--- src/rtl/ldpc_parity_serializer_pkg.sv ---
// ---------------------------------------------------------------------------
// ldpc_parity_serializer_pkg
//   Shared definitions for the LDPC parity serializer: FSM state encoding,
//   DVB-S2 parity-word counts per normal FECFRAME (360-bit parity groups),
//   and the word-count clamp helper used when a frame is started.
//   No ports (package).
// ---------------------------------------------------------------------------
package ldpc_parity_serializer_pkg;

  typedef enum logic [2:0] {
    ST_IDLE = 3'd0,
    ST_READ = 3'd1,
    ST_LOAD = 3'd2,
    ST_SEND = 3'd3,
    ST_DONE = 3'd4
  } state_e;

  // Parity words (360 bits each) per normal FECFRAME for a few code rates.
  localparam int unsigned PAR_WORDS_R1_2  = 32'd90;
  localparam int unsigned PAR_WORDS_R3_5  = 32'd72;
  localparam int unsigned PAR_WORDS_R2_3  = 32'd60;
  localparam int unsigned PAR_WORDS_R3_4  = 32'd45;
  localparam int unsigned PAR_WORDS_R9_10 = 32'd18;

  // Requested word count limited to what the RAM can hold.
  function automatic logic [31:0] clamp_words(input logic [31:0] n,
                                              input logic [31:0] depth);
    logic [31:0] r;
    if (n > depth) begin
      r = depth;
    end else begin
      r = n;
    end
    return r;
  endfunction

endpackage

--- src/rtl/ldpc_word_unpacker.sv ---
// ---------------------------------------------------------------------------
// ldpc_word_unpacker
//   Holds one RAM word and presents it OUT_WIDTH bits at a time, MSB first.
//   Ports:
//     clk, rst_n    clock, async active-low reset
//     load_i        capture data_i, byte index back to 0
//     shift_i       advance to the next byte (ignored when load_i is high)
//     data_i        word to capture
//     byte_o        current byte (top OUT_WIDTH bits of the shift register)
//     last_byte_o   current byte is the final one of the word
// ---------------------------------------------------------------------------
module ldpc_word_unpacker #(
  parameter int DATA_WIDTH = 360,
  parameter int OUT_WIDTH  = 8
) (
  input  logic                  clk,
  input  logic                  rst_n,
  input  logic                  load_i,
  input  logic                  shift_i,
  input  logic [DATA_WIDTH-1:0] data_i,
  output logic [OUT_WIDTH-1:0]  byte_o,
  output logic                  last_byte_o
);

  localparam int BPW   = DATA_WIDTH / OUT_WIDTH;
  localparam int IDX_W = (BPW > 1) ? $clog2(BPW) : 1;

  logic [DATA_WIDTH-1:0] sreg_q, sreg_d;
  logic [IDX_W-1:0]      idx_q, idx_d;

  // Next-state for shift register and byte index.
  always_comb begin
    sreg_d = sreg_q;
    idx_d  = idx_q;
    if (load_i) begin
      sreg_d = data_i;
      idx_d  = {IDX_W{1'b0}};
    end else if (shift_i) begin
      sreg_d = {sreg_q[DATA_WIDTH-OUT_WIDTH-1:0], {OUT_WIDTH{1'b0}}};
      idx_d  = idx_q + IDX_W'(1);
    end else begin
      sreg_d = sreg_q;
      idx_d  = idx_q;
    end
  end

  // Shift register and byte index state.
  always_ff @(posedge clk or negedge rst_n) begin
    if (!rst_n) begin
      sreg_q <= {DATA_WIDTH{1'b0}};
      idx_q  <= {IDX_W{1'b0}};
    end else begin
      sreg_q <= sreg_d;
      idx_q  <= idx_d;
    end
  end

  assign byte_o      = sreg_q[DATA_WIDTH-1 -: OUT_WIDTH];
  assign last_byte_o = (idx_q == IDX_W'(BPW - 1));

endmodule

--- src/rtl/ldpc_parity_serializer.sv ---
// ---------------------------------------------------------------------------
// ldpc_parity_serializer
//   Reads num_words parity words (addresses 0..n-1) from a 1-cycle-latency
//   RAM and streams them out as AXI-Stream bytes, MSB first, one byte per
//   cycle. The next word is prefetched while the current one is shifted, and
//   rd_data0 is held by the RAM until the next read, so the word boundary
//   costs no bubble. m_tdata/m_tvalid/m_tlast come from an output register
//   fed by the unpacker.
//   Ports:
//     clk, rst_n            clock, async active-low reset
//     start, num_words      frame request (count clamped to DEPTH), idle only
//     busy, done            frame in progress / 1-cycle completion pulse
//     re0, rd_addr0         RAM read port
//     rd_data0              RAM read data (valid the cycle after re0)
//     m_tdata, m_tvalid,
//     m_tready, m_tlast     AXI-Stream byte output
//   The prefetch for word k+1 returns one edge after it is issued, so a word
//   must span at least two bytes (DATA_WIDTH >= 2*OUT_WIDTH).
// ---------------------------------------------------------------------------
module ldpc_parity_serializer
  import ldpc_parity_serializer_pkg::*;
#(
  parameter int ADDR_WIDTH = 7,
  parameter int DATA_WIDTH = 360,
  parameter int DEPTH      = 72,
  parameter int OUT_WIDTH  = 8
) (
  input  logic                  clk,
  input  logic                  rst_n,
  input  logic                  start,
  input  logic [ADDR_WIDTH:0]   num_words,
  output logic                  busy,
  output logic                  done,
  output logic                  re0,
  output logic [ADDR_WIDTH-1:0] rd_addr0,
  input  logic [DATA_WIDTH-1:0] rd_data0,
  output logic [OUT_WIDTH-1:0]  m_tdata,
  output logic                  m_tvalid,
  input  logic                  m_tready,
  output logic                  m_tlast
);

  localparam int CNT_W = ADDR_WIDTH + 1;

  state_e                state_q, state_d;
  logic [CNT_W-1:0]      count_q, count_d;     // words in this frame
  logic [CNT_W-1:0]      loaded_q, loaded_d;   // words loaded into unpacker
  logic                  pf_valid_q, pf_valid_d;   // next word waits on rd_data0
  logic                  src_valid_q, src_valid_d; // unpacker holds unsent bytes
  logic                  re0_q, re0_d;
  logic [ADDR_WIDTH-1:0] rd_addr_q, rd_addr_d;
  logic                  busy_q, busy_d;
  logic                  done_q, done_d;
  logic [OUT_WIDTH-1:0]  tdata_q, tdata_d;
  logic                  tvalid_q, tvalid_d;
  logic                  tlast_q, tlast_d;

  logic                  up_load_s, up_shift_s, up_last_s;
  logic [OUT_WIDTH-1:0]  up_byte_s;
  logic [CNT_W-1:0]      count_in_s;
  logic [CNT_W-1:0]      next_loaded_s;
  logic                  out_free_s;

  ldpc_word_unpacker #(
    .DATA_WIDTH (DATA_WIDTH),
    .OUT_WIDTH  (OUT_WIDTH)
  ) u_unpacker (
    .clk         (clk),
    .rst_n       (rst_n),
    .load_i      (up_load_s),
    .shift_i     (up_shift_s),
    .data_i      (rd_data0),
    .byte_o      (up_byte_s),
    .last_byte_o (up_last_s)
  );

  assign count_in_s    = CNT_W'(clamp_words(32'(num_words), 32'(DEPTH)));
  assign next_loaded_s = loaded_q + CNT_W'(1);
  // Output register can take a new byte when empty or being drained.
  assign out_free_s    = !tvalid_q || m_tready;

  // FSM next-state, counters, RAM read requests and output register.
  always_comb begin
    state_d     = state_q;
    count_d     = count_q;
    loaded_d    = loaded_q;
    pf_valid_d  = pf_valid_q;
    src_valid_d = src_valid_q;
    re0_d       = 1'b0;
    rd_addr_d   = rd_addr_q;
    busy_d      = busy_q;
    done_d      = (state_q == ST_DONE);
    tdata_d     = tdata_q;
    tvalid_d    = tvalid_q;
    tlast_d     = tlast_q;
    up_load_s   = 1'b0;
    up_shift_s  = 1'b0;

    case (state_q)
      ST_IDLE, ST_DONE: begin
        state_d = ST_IDLE;
        busy_d  = 1'b0;
        if (start) begin
          count_d     = count_in_s;
          loaded_d    = {CNT_W{1'b0}};
          pf_valid_d  = 1'b0;
          src_valid_d = 1'b0;
          if (count_in_s == {CNT_W{1'b0}}) begin
            state_d = ST_DONE;
          end else begin
            state_d   = ST_READ;
            re0_d     = 1'b1;
            rd_addr_d = {ADDR_WIDTH{1'b0}};
            busy_d    = 1'b1;
          end
        end else begin
          state_d = ST_IDLE;
        end
      end

      ST_READ: begin
        state_d = ST_LOAD;
      end

      ST_LOAD: begin
        // Word 0 is on rd_data0; capture it and prefetch word 1.
        up_load_s   = 1'b1;
        src_valid_d = 1'b1;
        loaded_d    = next_loaded_s;
        if (next_loaded_s < count_q) begin
          re0_d      = 1'b1;
          rd_addr_d  = next_loaded_s[ADDR_WIDTH-1:0];
          pf_valid_d = 1'b1;
        end else begin
          pf_valid_d = 1'b0;
        end
        state_d = ST_SEND;
      end

      ST_SEND: begin
        if (src_valid_q && out_free_s) begin
          tdata_d  = up_byte_s;
          tvalid_d = 1'b1;
          tlast_d  = up_last_s && !pf_valid_q;
          if (up_last_s) begin
            if (pf_valid_q) begin
              // Swap in the prefetched word and request the following one.
              up_load_s = 1'b1;
              loaded_d  = next_loaded_s;
              if (next_loaded_s < count_q) begin
                re0_d      = 1'b1;
                rd_addr_d  = next_loaded_s[ADDR_WIDTH-1:0];
                pf_valid_d = 1'b1;
              end else begin
                pf_valid_d = 1'b0;
              end
            end else begin
              src_valid_d = 1'b0;
            end
          end else begin
            up_shift_s = 1'b1;
          end
        end else if (!src_valid_q && tvalid_q && m_tready) begin
          // Final beat accepted.
          tvalid_d = 1'b0;
          tlast_d  = 1'b0;
          tdata_d  = {OUT_WIDTH{1'b0}};
          busy_d   = 1'b0;
          state_d  = ST_DONE;
        end else begin
          state_d = ST_SEND;
        end
      end

      default: begin
        state_d     = ST_IDLE;
        busy_d      = 1'b0;
        tvalid_d    = 1'b0;
        tlast_d     = 1'b0;
        src_valid_d = 1'b0;
        pf_valid_d  = 1'b0;
      end
    endcase
  end

  // State, counters and registered outputs.
  always_ff @(posedge clk or negedge rst_n) begin
    if (!rst_n) begin
      state_q     <= ST_IDLE;
      count_q     <= {CNT_W{1'b0}};
      loaded_q    <= {CNT_W{1'b0}};
      pf_valid_q  <= 1'b0;
      src_valid_q <= 1'b0;
      re0_q       <= 1'b0;
      rd_addr_q   <= {ADDR_WIDTH{1'b0}};
      busy_q      <= 1'b0;
      done_q      <= 1'b0;
      tdata_q     <= {OUT_WIDTH{1'b0}};
      tvalid_q    <= 1'b0;
      tlast_q     <= 1'b0;
    end else begin
      state_q     <= state_d;
      count_q     <= count_d;
      loaded_q    <= loaded_d;
      pf_valid_q  <= pf_valid_d;
      src_valid_q <= src_valid_d;
      re0_q       <= re0_d;
      rd_addr_q   <= rd_addr_d;
      busy_q      <= busy_d;
      done_q      <= done_d;
      tdata_q     <= tdata_d;
      tvalid_q    <= tvalid_d;
      tlast_q     <= tlast_d;
    end
  end

  assign busy     = busy_q;
  assign done     = done_q;
  assign re0      = re0_q;
  assign rd_addr0 = rd_addr_q;
  assign m_tdata  = tdata_q;
  assign m_tvalid = tvalid_q;
  assign m_tlast  = tlast_q;

endmodule

--- config.mk ---
export PLATFORM = ihp-sg13g2
export DESIGN_NAME = ldpc_parity_serializer
export DESIGN_NICKNAME = d
export VERILOG_FILES = /design/src/rtl/ldpc_parity_serializer_pkg.sv /design/src/rtl/ldpc_word_unpacker.sv /design/src/rtl/ldpc_parity_serializer.sv
export SDC_FILE = /design/constraint.sdc
export NUM_CORES = 1
export LEC_CHECK = 0
export ABC_AREA = 1
export BUFFER_PORTS_ARGS = -buffer_cell sg13g2_buf_2
export CAP_MARGIN = 30
export CORE_MARGIN = 20
export CORE_UTILIZATION = 60
export DETAILED_ROUTE_END_ITERATION = 12
export PLACE_DENSITY = 0.88
export SETUP_SLACK_MARGIN = 0.15
export SLEW_MARGIN = 20
export SYNTH_ARGS = -nofsm -noshare
export SYNTH_HDL_FRONTEND = slang
export SYNTH_SLANG_ARGS = --single-unit
--- constraint.sdc ---
create_clock -name clk -period 2.9 [get_ports clk]
set_input_delay 0.29 -clock clk [delete_from_list [all_inputs] [get_ports clk]]
set_output_delay 0.29 -clock clk [all_outputs]
set_load 0.02 [all_outputs]
# Word level (Yosys, flattened, before mapping)
# Cells that the tools add are included.
# word_totals
register_bits	407
in_bits	372
output_inout_bits	20
wordCells	112
# classes
n_addsub	2
order_cmp	2
eq_ne	14
muxes	53
bitwise	3
reduce_logical	24
# ops
cell	count
two-way mux 360 bit	2
two-way mux 8 bit	7
two-way mux 7 bit	6
case mux 8 bit (3 select lines)	1
two-way mux 1 bit	22
case mux 7 bit (3 select lines)	1
inequality test 2 bit (second input constant)	8
two-way mux 3 bit	4
two-way mux 6 bit	2
case mux 3 bit (4 select lines)	1
AND reduction 5 bit	2
adder 8 x 1 -> 8 bit (second input constant)	1
greater-than comparator 8 x 7 -> 1 bit (second input constant)	1
zero test 8 bit	1
less-than comparator 8 bit	1
case mux 1 bit (4 select lines)	2
adder 6 x 1 -> 6 bit (second input constant)	1
equality test 3 x 2 -> 1 bit (second input constant)	2
equality test 6 bit (second input constant)	1
case mux 1 bit (2 select lines)	3
case mux 1 bit (3 select lines)	2
AND reduction 2 bit	3
AND reduction 6 bit	1
logical AND 1 bit	4
13 further kinds	19

# Logic depth before layout (Yosys ltp)
# Gate-level depths: netlist of run 1.
# logic_depth
ltp_word	7
depth_mapped	15
mapped_depth_nobuf	13

# Cells and area by module
# Synthesis of run 1 repeated with hierarchy kept, for this count alone.
# unflattened
cells_unflattened	2168
area_unflattened_um2	35991.1
# by_module_without_submodules
module	instances	cells_each	area_each_um2	seq_area_each_um2
ldpc_word_unpacker	1	1928	32429.5	17929.9
ldpc_parity_serializer	1	240	3561.6	1959.6

# Worst setup path after synthesis of run 1
# OpenSTA, ideal clock, no wires.
# synth_path
kind	register to register
startpoint	reg tvalid_q (netlist: m_tvalid)
endpoint	reg u_unpacker.sreg_q[261]
setup_time_ps	122
arrival_time_ps	1194
required_ps	2778
path_slack_ps	1583
stages_incl_launch_ff	15
n_path_buf	4
synth_period_minus_slack_ps	1317
path_cell_list	dfrbpq_1 -> inv_1 -> nor2_1 -> nor2_1 -> buf_2 -> nand2b_1 -> nand2_1 -> nand2_1 -> nor2_2 -> inv_2 -> nand2_1 -> buf_2 -> buf_8 -> buf_4 -> o21ai_1
# synth_via
elab_chain_len	6
elab_cells_between_ends	9
cone_classes	mux: 5; reduce/logical: 4
# synth_rtl
element	line_no	text
start: declaration	ldpc_parity_serializer.sv:55	logic tvalid_q, tvalid_d;
start signal: assignment	ldpc_parity_serializer.sv:212	tvalid_q <= tvalid_d;
zero test 1 bit (*)	ldpc_parity_serializer.sv:80	assign out_free_s = !tvalid_q || m_tready;
logical OR 1 bit (*)	ldpc_parity_serializer.sv:80	
logical AND 1 bit (*)	ldpc_parity_serializer.sv:141	if (src_valid_q && out_free_s) begin
two-way mux 1 bit	ldpc_parity_serializer.sv:141	
case mux 1 bit (2 select lines) / two-way mux 1 bit (equally long branches)	ldpc_parity_serializer.sv:99	case (state_q)
two-way mux 360 bit / nonzero test 2 bit (equally long branches)	-	
end signal: assignment	ldpc_word_unpacker.sv:50	sreg_q <= {DATA_WIDTH{1'b0}};
end signal: assignment	ldpc_word_unpacker.sv:53	sreg_q <= sreg_d;
end: declaration	ldpc_word_unpacker.sv:28	logic [DATA_WIDTH-1:0] sreg_q, sreg_d;
# Mark *: on every way between the ends. The rest lies on a longest branch, timed or not.
# A chain may end at the register's enable or synchronous reset.

# Worst setup path after layout of run 1
# layout_path
startpoint	reg u_unpacker.idx_q[3]
endpoint	reg u_unpacker.sreg_q[256]
# layout_via
elab_chain_len	5
elab_cells_between_ends	9
cone_classes	eq/ne: 1; mux: 7; reduce/logical: 1
# layout_rtl
element	line_no	text
start: declaration	ldpc_word_unpacker.sv:29	logic [IDX_W-1:0] idx_q, idx_d;
start signal: assignment	ldpc_word_unpacker.sv:51	idx_q <= {IDX_W{1'b0}};
start signal: assignment	ldpc_word_unpacker.sv:54	idx_q <= idx_d;
equality test 6 bit (*)	ldpc_word_unpacker.sv:59	assign last_byte_o = (idx_q == IDX_W'(BPW - 1));
two-way mux 1 bit	ldpc_parity_serializer.sv:145	if (up_last_s) begin
two-way mux 1 bit	ldpc_parity_serializer.sv:141	
case mux 1 bit (2 select lines) / two-way mux 1 bit (equally long branches)	ldpc_parity_serializer.sv:99	
two-way mux 360 bit / nonzero test 2 bit (equally long branches)	-	
# Marks and branches as above.

==> summary.txt, run 1 <==
Worst hold path
  • HP Class: in -> reg
  • Hold path depth: 3
  • HP Start: rd_data0[2]
  • WHS Endpoint: u_unpacker.sreg_q[2]

STA
  • Worst setup margin: 0.4913 ns
  • Highest clock rate: 415.2 MHz
  • Slew @ Worst Pin: 0.3456 ns
  • Setup TNS: 0 ns
  • Max-fanout violation count: 0
  • # setup viols final: 0
  • RSZ-0062 raised after global routing: false
  • Hold Vio Cnt, Final: 0
  • Max-slew violation count: 0
  • Period utilisation layout: 0.8306
  • Fin crit period: 2.409 ns
  • Slew headroom: 0.8622
  • Final Skew: 0.008191 ns

Power
  • PD cells: 606.1 mW/mm^2
  • Pint: 17.09 mW
  • Register share of total power: 0.519
  • Max VDD drop: 0.009049 V
  • Lkg Pwr: 1223 nW
  • Clock power frac: 0.191
  • Switching fraction of total power: 0.2924
  • Combinational share of power: 0.290
  • Switching Power: 7.061 mW

Clock tree
  • Root Buffer: buf_8
  • Clock Path Buffers: 3
  • CTS H-tree lvls: 3
  • Clock Latency Late Sink: 0.34 ns
  • Clock sinks: 406
  • Hold_buf cts: 0
  • Post-CTS Setup Repair Bufs: 0
  • Post-CTS sizing: 0
  • Number of CTS-inserted buffers: 60
  • Clk slew on worst S/H paths: 0.03 ns
  • CTS tree: done

Routing
  • Wire per inst: 31.36 microns
  • Routed vias/inst: 6.451
  • Vias post-DR: 16,270
  • Final WL: 79.10 mm
  • Iter 0 DRT Violations: 1,295
  • Routed Antenna Nets: 0
  • TritonRoute pass-1 iters: 5
  • Number of remaining DRC errors: 0

Die
  • Core area: 0.05423 sq mm
  • # Taps: 0
  • Row count: 61
  • Die area: 0.07606 sq mm
  • Die X: 275.8 microns
  • Die Y-Extent: 275.8 microns
  • Ports: 392
  • Initial Util: 0.6151

Placed design
  • PortBufs: 391
  • DP Cell Count: 2,456
  • Routability cong.: 0.6243
  • DP Area: 0.03708 sq mm
  • HPWL Detailed: 61.88 mm
  • DP Worst Slack: 0.5657 ns

Synth
  • Synth cell types: 28
  • Post-synthesis average cell area: 17.21 sq um
  • Syn Nets: 2,310
  • Register area share after synthesis: 0.5964
  • Mapped cell area: 0.03336 sq mm
  • Post-synth top flop: dfrbpq_1
  • Yosys warnings: 1
  • Yosys reg bits: 406
  • Syn Inst Count: 1,938

Critical path
  • Slowest library cell on the worst path: buf_1
  • Kind of critical path: reg -> reg
  • CP Max Fanout: 8
  • Worst-path cell chain: nand2_1 > nor3_1 > nand3_1 > nand2b_1 > nand2_1 > nand2_1 > nor2_2 > buf_1 > buf_1 > buf_1 > buf_1 > buf_1 > buf_1 > a22oi_1 > o21ai_1
  • R2R Path Start: u_unpacker.idx_q[3]
  • Worst reg-to-reg path cell count: 15
  • RR Endpoint: u_unpacker.sreg_q[256]
  • Max incr delay on CP: 0.21 ns
  • Worst path most repeated cell: buf_1
  • CP Data Arrival Time: 2.61 ns
  • R2R Setup Slk: 0.49 ns
  • Req. time, crit path: 3.11 ns
  • Critical path startpoint category: flop
  • CP Capture Type: flop

Layout
  • Synth-to-Final Area Change: 19.43%
  • Diode count: 0
  • Layout Nets: 2,890
  • Design Area, Final: 0.03984 sq mm
  • Multi-input combinational cell area: 0.009876 sq mm
  • Final Util: 0.7346
  • Register Area: 0.01989 sq mm
  • Non-filler instance count after layout: 2,522
  • Filler Cell Count: 2,212
  • Ratio of cells with drive above 1 in the final layout: 0.1927

Global route
  • GRT Total Usage: 0.1318
  • Gr ovfl total: 0
  • Wire length of the first global-routing pass: 119.5 mm
  • Initial antenna violation count: 0
  • Number of global-route vias before repair: 16,690
  • Largest net degree at the start of global routing: 9

Outcome
  • Outcome: finished clean

Run
  • Max-cap violations: 0
-- cell usage after synthesis (2+ instances only) --
cell | count | area [sq um]
a21oi_1 | 154 | 1397
a22oi_1 | 267 | 2897
and2_1 | 2 | 18.14
buf_1 | 28 | 203.2
buf_2 | 49 | 444.5
buf_4 | 32 | 464.5
buf_8 | 28 | 660.4
dfrbpq_1 | 406 | 19890
inv_1 | 330 | 1796
inv_2 | 2 | 14.52
nand2_1 | 60 | 435.5
nand2_2 | 3 | 32.66
nand2b_1 | 3 | 27.22
nand3_1 | 30 | 272.2
nand4_1 | 2 | 21.77
nor2_1 | 108 | 783.8
nor2_2 | 4 | 43.55
nor2b_1 | 64 | 580.6
nor3_1 | 8 | 72.58
o21ai_1 | 349 | 3166
xnor2_1 | 2 | 29.03
-- worst max-delay path, delay by kind of cell (launching register included) --
kind	cells	cell delay (ns)
AND/OR/NAND/NOR	7	0.77
AO/OA/AOI/OAI	2	0.17
buffers and inverters	6	1.14
flip-flops	1	0.20
-- kinds of logic after synthesis --
family | after synthesis | share of synthesized area
buffers and inverters | 470 | 0.1078
flip-flops | 406 | 0.5964
AO/OA/AOI/OAI | 771 | 0.2241
XOR/XNOR | 3 | 0.001306
multiplexers | 1 | 0.0005985
AND/OR/NAND/NOR | 287 | 0.06986
-- layout by cell type (no fill, tap or decap), types with 4 or more instances in the layout --
master    instances
inv_1           330
nand3_1          30
nor2_2            4
buf_1           247
o21ai_1         349
nor3_1            8
buf_8             9
a21oi_1         154
nor2_1          108
nor2b_1          64
buf_16           56
buf_2           408
nand2_1          60
a22oi_1         267
dfrbpq_1        406
-- power groups by stage --
stage / Combinational (mW) / Clock [mW] / Sequential, mW
5_1_grt: 7.79 / 4.80 / 12.7
3_3_place_gp: 6.35 / 0 / 12.5
2_1_floorplan: 5.54 / 0 / 12.3
6_report: 7.00 / 4.61 / 12.5
4_1_cts: 6.88 / 4.62 / 12.5
3_5_place_dp: 6.75 / 0 / 12.6
-- through the flow --
stage	power, mW	hold WS, ns
after floorplan	17.81	0.2644
after global placement	18.82	0.2748
after detailed placement	19.30	0.2886
after CTS	24.02	0.09220
after global routing	25.28	0.09399
final	24.15	0.1256
-- flip-flops by register name, indices dropped and copies added (netlist names), 3 cells and up --
signal	count
u_unpacker.sreg_q	360
loaded_q	8
m_tdata	8
count_q	7
rd_addr0	7
u_unpacker.idx_q	6
state_q	3
-- per-layer routing --
| layer | vias to the layer above | routed length (microns) | GRT usage |
|---|---|---|---|
| Metal3 | 619 | 36420 | 0.2161 |
| Metal5 | - | 44 | 0 |
| Metal4 | 2 | 3879 | 0.004667 |
| Metal1 | 8081 | - | - |
| Metal2 | 7567 | 38750 | 0.3169 |
-- final cells by class --
cell class / instances / share of cell area
clock buffers: 65 / 0.06909
inverters: 333 / 0.04572
clock inverters: 1 / 0.0001822
flip-flops and latches: 406 / 0.4992
multi-input cells: 1062 / 0.2479
repair buffers: 655 / 0.1379
-- how the worst max path moves through the flow --
stage	end	slack, ns	startpoint
detailed placement	u_unpacker.sreg_q[247]	0.57	m_tready
floorplan	u_unpacker.sreg_q[261]	1.58	m_tvalid
global route	u_unpacker.sreg_q[257]	0.32	u_unpacker.idx_q[3]
finish	u_unpacker.sreg_q[256]	0.49	u_unpacker.idx_q[3]
CTS	u_unpacker.sreg_q[256]	0.55	u_unpacker.idx_q[3]
global placement	u_unpacker.sreg_q[212]	0.67	m_tready
Note: power is estimated with default switching activity, not from simulation.
==> run 2, diff against run 1 <==
--- a/config.mk
+++ b/config.mk
@@ -9,9 +9,9 @@
 export BUFFER_PORTS_ARGS = -buffer_cell sg13g2_buf_2
 export CAP_MARGIN = 30
 export CORE_MARGIN = 20
-export CORE_UTILIZATION = 60
+export CORE_UTILIZATION = 50
 export DETAILED_ROUTE_END_ITERATION = 12
-export PLACE_DENSITY = 0.88
+export PLACE_DENSITY = 0.78
 export SETUP_SLACK_MARGIN = 0.15
 export SLEW_MARGIN = 20
 export SYNTH_ARGS = -nofsm -noshare
==> constraint.sdc (replaced) <==
create_clock -name clk -period 2.03 [get_ports clk]
set_input_delay 0.203 -clock clk [delete_from_list [all_inputs] [get_ports clk]]
set_output_delay 0.203 -clock clk [all_outputs]
set_load 0.02 [all_outputs]
==> run 2 against run 1 <==
Net effect:
- register-to-register slack got worse by 0.19 ns
- die area grew 17%
- via count decreased by 0.54%
- highest routed layer unchanged
- setup slack worse by 0.19 ns
- wire length grew 0.51%
- final cell count rose by 1.7%
- total power grew 45%
- design area rose by 1.7%
- sequential power rose by 43%
- sequential cell count unchanged
- non-clock buffer count grew 44
- critical endpoint is now u_unpacker.sreg_q[302]
- critical path depth fell by 1
==> summary.txt, run 2 (same netlist as run 1, synthesis figures left out) <==
Power
  • Register share of total power: 0.513 (was 0.519)
  • Pwr Total: 34.97 mW (was 24.15 mW)
  • Pint: 24.97 mW (was 17.09 mW)
  • PD cells: 863.1 mW/mm^2 (was 606.1 mW/mm^2)
  • Max VDD drop: 0.01081 V (was 0.009049 V)
  • Combinational share of power: 0.298 (was 0.290)
  • Switching fraction of total power: 0.2860 (was 0.2924)
  • Clock power frac: 0.189 (was 0.191)
  • Switching Power: 10.00 mW (was 7.061 mW)
  • Lkg Pwr: 1843 nW (was 1223 nW)

Routing
  • Final WL: 79.50 mm (was 79.10 mm)
  • Iter 0 DRT Violations: 1,199 (was 1,295)
  • Number of remaining DRC errors: 0 (unchanged)
  • Wire per inst: 30.98 microns (was 31.36 microns)
  • Routed Antenna Nets: 0 (unchanged)
  • TritonRoute pass-1 iters: 5 (unchanged)
  • Vias post-DR: 16,180 (was 16,270)
  • Routed vias/inst: 6.306 (was 6.451)

STA
  • Fin crit period: 1.725 ns (was 2.409 ns)
  • Slew headroom: 0.8678 (was 0.8622)
  • Slew @ Worst Pin: 0.3314 ns (was 0.3456 ns)
  • Max-fanout violation count: 0 (unchanged)
  • Max-slew violation count: 0 (unchanged)
  • Period utilisation layout: 0.8497 (was 0.8306)
  • Final Skew: 0.01447 ns (was 0.008191 ns)
  • Highest clock rate: 579.7 MHz (was 415.2 MHz)
  • RSZ-0062 raised after global routing: true (was false)
  • # setup viols final: 0 (unchanged)
  • Hold Vio Cnt, Final: 0 (unchanged)
  • Setup TNS: 0 ns (unchanged)

Die
  • Die Y-Extent: 298.3 microns (was 275.8 microns)
  • # Taps: 0 (unchanged)
  • Die area: 0.08898 sq mm (was 0.07606 sq mm)
  • Row count: 67 (was 61)
  • Ports: 392 (unchanged)
  • Core area: 0.06528 sq mm (was 0.05423 sq mm)
  • Initial Util: 0.5110 (was 0.6151)
  • Die X: 298.3 microns (was 275.8 microns)

Clock tree
  • Clock Path Buffers: 3 (unchanged)
  • Clk slew on worst S/H paths: 0.03 ns (about the same)
  • CTS H-tree lvls: 3 (unchanged)
  • Number of CTS-inserted buffers: 60 (unchanged)
  • CTS tree: done (unchanged)
  • Root Buffer: buf_8 (unchanged)
  • Clock Latency Late Sink: 0.34 ns (about the same)
  • Clock sinks: 406 (unchanged)

Global route
  • Most Crowded Layer GR: Metal2 (unchanged)
  • GR Layer Usage Metal2: 0.2665 (was 0.3169)
  • GRT Total Usage: 0.1131 (was 0.1318)
  • Gr ovfl total: 0 (unchanged)
  • Metal4 GRT Util: 0.004756 (was 0.004667)
  • Grt Metal3 use: 0.1892 (was 0.2161)
  • Largest net degree at the start of global routing: 9 (unchanged)
  • Wire length of the first global-routing pass: 118.7 mm (was 119.5 mm)
  • Initial antenna violation count: 0 (unchanged)
  • Number of global-route vias before repair: 16,700 (was 16,690)

Layout
  • Commonest non-fill, non-tap cell in the layout: buf_2 (unchanged)
  • Diode count: 0 (unchanged)
  • Ratio of cells with drive above 1 in the final layout: 0.2210 (was 0.1927)
  • Final Util: 0.6208 (was 0.7346)
  • Layout Nets: 2,934 (was 2,890)
  • Synth-to-Final Area Change: 21.47% (was 19.43%)
  • Most flops, register: u_unpacker.sreg_q (unchanged)
  • Register Area: 0.01989 sq mm (unchanged)
  • Largest register FFs: 360 (unchanged)
  • Filler Cell Count: 3,219 (was 2,212)
  • Most frequent cells in the layout: 467 x buf_2, 406 x dfrbpq_1, 349 x o21ai_1 (was 408 x buf_2, 406 x dfrbpq_1, 349 x o21ai_1)
  • Multi-input combinational cell area: 0.009879 sq mm (was 0.009876 sq mm)

Critical path
  • CP Capture Type: flop (unchanged)
  • Critical path startpoint category: flop (unchanged)
  • CP Data Arrival Time: 1.93 ns (was 2.61 ns)
  • Kind of critical path: reg -> reg (unchanged)
  • CP Max Fanout: 8 (unchanged)
  • Crit path launch: u_unpacker.idx_q[3] (unchanged)
  • R2R Path Start: u_unpacker.idx_q[3] (unchanged)
  • Req. time, crit path: 2.23 ns (was 3.11 ns)

Placed design
  • HPWL Detailed: 63.64 mm (was 61.88 mm)
  • Routability cong.: 0.6008 (was 0.6243)
  • PortBufs: 391 (unchanged)

Outcome
  • Outcome: finished clean (unchanged)

Worst hold path
  • HP Class: in -> reg (unchanged)
  • HP Start: rd_data0[6] (was rd_data0[2])

Run
  • Max-cap violations: 0 (unchanged)
## run 2: changes by cell type in the layout (fill, tap and decap cells not counted)
cell           previous run  this run
nand2_2                   3         4
nand2_1                  60        59
buf_1                   247       208
buf_8                     9        17
dlygate4sd3_1             0         3
buf_2                   408       467
buf_4                     0        13
## run 2: metrics by stage
stage,hold WS (ns),cells,cell area (sq um),setup slack [ns]
2_1_floorplan,0.2644,1938,33360,0.7134
3_3_place_gp,0.2782,2495,37530,0.1792
3_5_place_dp,0.2859,2495,37530,0.1115
4_1_cts,0.002556,2562,40310,0.2060
5_1_grt,0.002076,2566,40520,0.09757
6_report,0.03652,2566,40520,0.3051
## run 2: final timing paths
kind                       cells after the start                     end  slack (ns)
setup / recovery                              14  u_unpacker.sreg_q[302]        0.31
hold / removal                                 3    u_unpacker.sreg_q[6]        0.04
setup reg to reg                              14  u_unpacker.sreg_q[302]        0.31
hold reg to reg                                2                    busy        0.29
max in group asynchronous                      5    u_unpacker.sreg_q[0]        1.16
min in group asynchronous                      2  u_unpacker.sreg_q[337]        0.35
## run 2: timing repair
action / CTS / global route
endpoints found under the hold margin: 1 / 2
setup buffers: 0 / 2
pin swaps: 0 / 3
endpoints found under the setup margin: 14 / 263
hold buffers: 1 / 2
gates resized for setup: 2 / 69
## run 2: final cells by class
| class | instances | area share |
|---|---|---|
| Multi-Input combinational cell | 1062 | 0.2438 |
| Timing Repair Buffer | 699 | 0.1523 |
| Sequential cell | 406 | 0.4908 |
| Inverter | 333 | 0.04495 |
| Clock inverter | 1 | 0.0001791 |
| Clock buffer | 65 | 0.06792 |
## run 2: metal layers
layer / vias up / part of all wire / wire (microns)
Metal5: - / 0.00025 / 20
Metal3: 470 / 0.46 / 36940
Metal1: 8171 / - / -
Metal2: 7537 / 0.49 / 39040
Metal4: 3 / 0.044 / 3500
## run 2: power groups by stage
stage               Sequential (mW)  Clock [mW]  Combinational (mW)
global route                   18.2        6.90                11.7
floorplan                      17.5           0                7.91
finish                         17.9        6.61                10.4
CTS                            17.9        6.63                9.99
detailed placement             18.0           0                9.91
global placement               17.9           0                9.46
## run 2: worst max-delay path, cell delays in order (launching register included)
cell      delay, ns
dfrbpq_1       0.20
nand2_1        0.06
nor3_1         0.10
nand3_1        0.13
nand2b_1       0.12
nand2_1        0.06
nand2_1        0.08
nor2_2         0.09
inv_2          0.10
buf_2          0.13
buf_2          0.12
buf_2          0.12
buf_1          0.14
nor2_1         0.10
a21oi_1        0.05
==> run 3, diff against run 2 <==
==> constraint.sdc (replaced) <==
create_clock -name clk -period 1.45 [get_ports clk]
set_input_delay 0.145 -clock clk [delete_from_list [all_inputs] [get_ports clk]]
set_output_delay 0.145 -clock clk [all_outputs]
set_load 0.02 [all_outputs]
==> run 3 against run 2 <==
Net effect:
- the flow now finishes with violations (setup timing)
- critical path type unchanged
- critical path depth stayed put
- setup slack worse by 0.39 ns
- hold slack worse by 0.022 ns
==> summary.txt, run 3 (same netlist as run 1, synthesis figures left out) <==
Power
  • Switching Power: 18.96 mW (was 10.00 mW)
  • Combinational share of power: 0.469 (was 0.298)
  • Lkg Pwr: 1530 nW (was 1843 nW)
  • Switching fraction of total power: 0.2885 (was 0.2860)
  • PD cells: 1277 mW/mm^2 (was 863.1 mW/mm^2)
  • Pint: 46.75 mW (was 24.97 mW)
  • Clock power frac: 0.144 (was 0.189)
  • Pwr Total: 65.72 mW (was 34.97 mW)
  • Max VDD drop: 0.03315 V (was 0.01081 V)
  • Register share of total power: 0.387 (was 0.513)

Critical path
  • R2R Path Start: state_q[1] (was u_unpacker.idx_q[3])
  • Critical path startpoint category: flop (unchanged)
  • Worst-path cell chain: inv_2 > nor2_2 > inv_4 > nor2_2 > buf_2 > nand2_2 > nand2_2 > nor2_2 > inv_2 > nand2_2 > buf_8 > buf_8 > buf_16 > o21ai_1 (was nand2_1 > nor3_1 > nand3_1 > nand2b_1 > nand2_1 > nand2_1 > nor2_2 > inv_2 > buf_2 > buf_2 > buf_2 > buf_1 > nor2_1 > a21oi_1)
  • RR Endpoint: u_unpacker.sreg_q[28] (was u_unpacker.sreg_q[302])
  • Kind of critical path: reg -> reg (unchanged)
  • R2R Setup Slk: -0.08 ns (was 0.31 ns)
  • Max incr delay on CP: 0.20 ns (about the same)
  • CP Max Fanout: 7 (was 8)
  • Req. time, crit path: 1.64 ns (was 2.23 ns)
  • CP Data Arrival Time: 1.72 ns (was 1.93 ns)
  • Top Family by Delay on Critical Path: buffers and inverters (was simple AND/OR/NAND/NOR gates)
  • CP Capture Type: flop (unchanged)
  • CP endpoint: u_unpacker.sreg_q[28] (was u_unpacker.sreg_q[302])
  • Worst reg-to-reg path cell count: 14 (unchanged)
  • Crit path launch: state_q[1] (was u_unpacker.idx_q[3])
  • Worst path depth: 14 (unchanged)
  • Worst Path Buf+Inv: 7 (was 5)
  • Slowest library cell on the worst path: dfrbpq_2 (was dfrbpq_1)

Layout
  • Most frequent cells in the layout: 445 x buf_2, 400 x dfrbpq_1, 349 x o21ai_1 (was 467 x buf_2, 406 x dfrbpq_1, 349 x o21ai_1)
  • Synth-to-Final Area Change: 54.25% (was 21.47%)
  • Ratio of cells with drive above 1 in the final layout: 0.2984 (was 0.2210)
  • Non-filler instance count after layout: 2,943 (was 2,566)
  • Filler Cell Count: 2,071 (was 3,219)
  • Layout Nets: 3,310 (was 2,934)
  • Commonest non-fill, non-tap cell in the layout: buf_2 (unchanged)
  • Design Area, Final: 0.05146 sq mm (was 0.04052 sq mm)
  • Largest register FFs: 360 (unchanged)
  • Most flops, register: u_unpacker.sreg_q (unchanged)

STA
  • Hold Vio Cnt, Final: 0 (unchanged)
  • Slew @ Worst Pin: 0.2945 ns (was 0.3314 ns)
  • # setup viols final: 74 (was 0)
  • Max-fanout violation count: 0 (unchanged)
  • RSZ-0062 raised after global routing: true (unchanged)
  • Fin crit period: 1.532 ns (was 1.725 ns)
  • Worst Hold Slack: 0.01501 ns (was 0.03652 ns)
  • Highest clock rate: 652.8 MHz (was 579.7 MHz)
  • Max-slew violation count: 0 (unchanged)
  • Worst setup margin: -0.08183 ns (was 0.3051 ns)
  • Period utilisation layout: 1.056 (was 0.8497)
  • Final Skew: 0.02195 ns (was 0.01447 ns)
  • Slew headroom: 0.8826 (was 0.8678)

Placed design
  • Routability cong.: 0.6030 (was 0.6008)
  • DP Cell Count: 2,571 (was 2,495)
  • DP Area: 0.03919 sq mm (was 0.03753 sq mm)
  • HPWL Detailed: 65.14 mm (was 63.64 mm)
  • PortBufs: 391 (unchanged)

Routing
  • Routed Antenna Nets: 0 (unchanged)
  • Routed wl Metal3: 42.24 mm (was 36.94 mm)
  • TritonRoute pass-1 iters: 6 (was 5)
  • Wire per inst: 37.81 microns (was 30.98 microns)
  • Number of remaining DRC errors: 0 (unchanged)
  • WL Metal2: 54.94 mm (was 39.04 mm)
  • Iter 0 DRT Violations: 2,081 (was 1,199)
  • Final WL: 111.3 mm (was 79.50 mm)
  • Routed vias/inst: 6.942 (was 6.306)
  • Metal4 routed WL: 13.97 mm (was 3.500 mm)
  • Vias post-DR: 20,430 (was 16,180)

Outcome
  • Outcome: finished, violations left (was finished clean)
  • Failing checks: setup timing

Clock tree
  • CTS H-tree lvls: 3 (unchanged)
  • Clk slew on worst S/H paths: 0.03 ns (about the same)
  • Root Buffer: buf_8 (unchanged)
  • Clock Latency Late Sink: 0.36 ns (was 0.34 ns)
  • CTS tree: done (unchanged)
  • Clock Path Buffers: 3 (unchanged)
  • Number of CTS-inserted buffers: 60 (unchanged)
  • Clock sinks: 406 (unchanged)

Global route
  • Wire length of the first global-routing pass: 144.7 mm (was 118.7 mm)
  • Number of global-route vias before repair: 18,620 (was 16,700)
  • GRT Total Usage: 0.1403 (was 0.1131)
  • Gr ovfl total: 0 (unchanged)
  • Largest net degree at the start of global routing: 9 (unchanged)
  • Initial antenna violation count: 1 (was 0)

Worst hold path
  • HP Class: in -> reg (unchanged)
  • Hold path depth: 3 (unchanged)

Die
  • # Taps: 0 (unchanged)
  • Die X: 298.3 microns (unchanged)
  • Initial Util: 0.5110 (unchanged)
  • Ports: 392 (unchanged)
  • Row count: 67 (unchanged)
  • Core area: 0.06528 sq mm (unchanged)
  • Die Y-Extent: 298.3 microns (unchanged)
  • Die area: 0.08898 sq mm (unchanged)

Run
  • Max-cap violations: 0 (unchanged)
## run 3: cell types whose count changed in the layout (fill, tap and decap cells not counted), moves of 22 or more
| cell | before | now |
|---|---|---|
| buf_1 | 208 | 169 |
| a21oi_1 | 154 | 121 |
| dlygate4sd3_1 | 3 | 243 |
| buf_8 | 17 | 103 |
| buf_2 | 467 | 445 |
| nor2_2 | 4 | 73 |
| buf_16 | 56 | 163 |
| a21oi_2 | 0 | 33 |
| nor2_1 | 108 | 39 |
## run 3: per-layer routing
| metal | GRT usage | part of all wire | up-vias |
|---|---|---|---|
| Metal1 | - | - | 8956 |
| Metal2 | 0.3646 | 0.49 | 9775 |
| Metal3 | 0.1961 | 0.38 | 1659 |
| Metal4 | 0.02071 | 0.13 | 39 |
| Metal5 | 0 | 0.0012 | - |
## run 3: how the worst min path moves through the flow
stage / start / to / slack (ns)
after floorplan: rst_n / busy / 0.24
after global placement: u_unpacker.idx_q[4] / u_unpacker.idx_q[4] / 0.27
after detailed placement: u_unpacker.idx_q[4] / u_unpacker.idx_q[4] / 0.29
after CTS: rd_data0[239] / u_unpacker.sreg_q[239] / 0.0002
after global routing: rd_data0[72] / u_unpacker.sreg_q[72] / -0.02
final: rd_data0[41] / u_unpacker.sreg_q[41] / 0.02
## run 3: power groups by stage
stage / clock network [mW] / logic, mW / registers, mW
2_1_floorplan: 0 / 11.1 / 24.5
3_3_place_gp: 0 / 15.5 / 25.1
3_5_place_dp: 0 / 16.3 / 25.2
4_1_cts: 9.27 / 21.4 / 25.1
5_1_grt: 9.78 / 32.3 / 25.7
6_report: 9.45 / 30.8 / 25.4
## run 3: what timing repair did
action | in CTS | in global routing
cloned | 0 | 0
setup buffers | 21 | 41
hold buffers | 227 | 16
resized for setup | 222 | 341
pin swaps | 18 | 59
hold endpoints to repair | 227 | 16
setup endpoints to repair | 378 | 385
## run 3: metrics by stage
stage	utilization	setup WS, ns	setup TNS [ns]
global route	0.7882	-0.1775	-39.46
detailed placement	0.6004	-0.2843	-35.72
global placement	0.5998	-0.09164	-13.86
floorplan	-	0.1597	0
finish	0.7882	-0.08183	-1.980
CTS	0.7303	0.007574	0
## run 3: area by class of cell
type	count	area (sq um)	share of cell area
Sequential cell	406	19900	0.3867
Timing Repair Buffer	1075	16550	0.3216
Multi-Input combinational cell	1062	10410	0.2024
Clock buffer	65	2752	0.05349
Inverter	333	1827	0.03551
Clock inverter	1	7.258	0.0001410
Antenna cell	1	5.443	0.0001058
## run 3: worst register-to-register path, stage delays in order (launching register included)
cell	delay, ns
dfrbpq_2	0.20
inv_2	0.04
nor2_2	0.08
inv_4	0.04
nor2_2	0.05
buf_2	0.10
nand2_2	0.07
nand2_2	0.06
nor2_2	0.06
inv_2	0.07
nand2_2	0.15
buf_8	0.15
buf_8	0.10
buf_16	0.07
o21ai_1	0.15
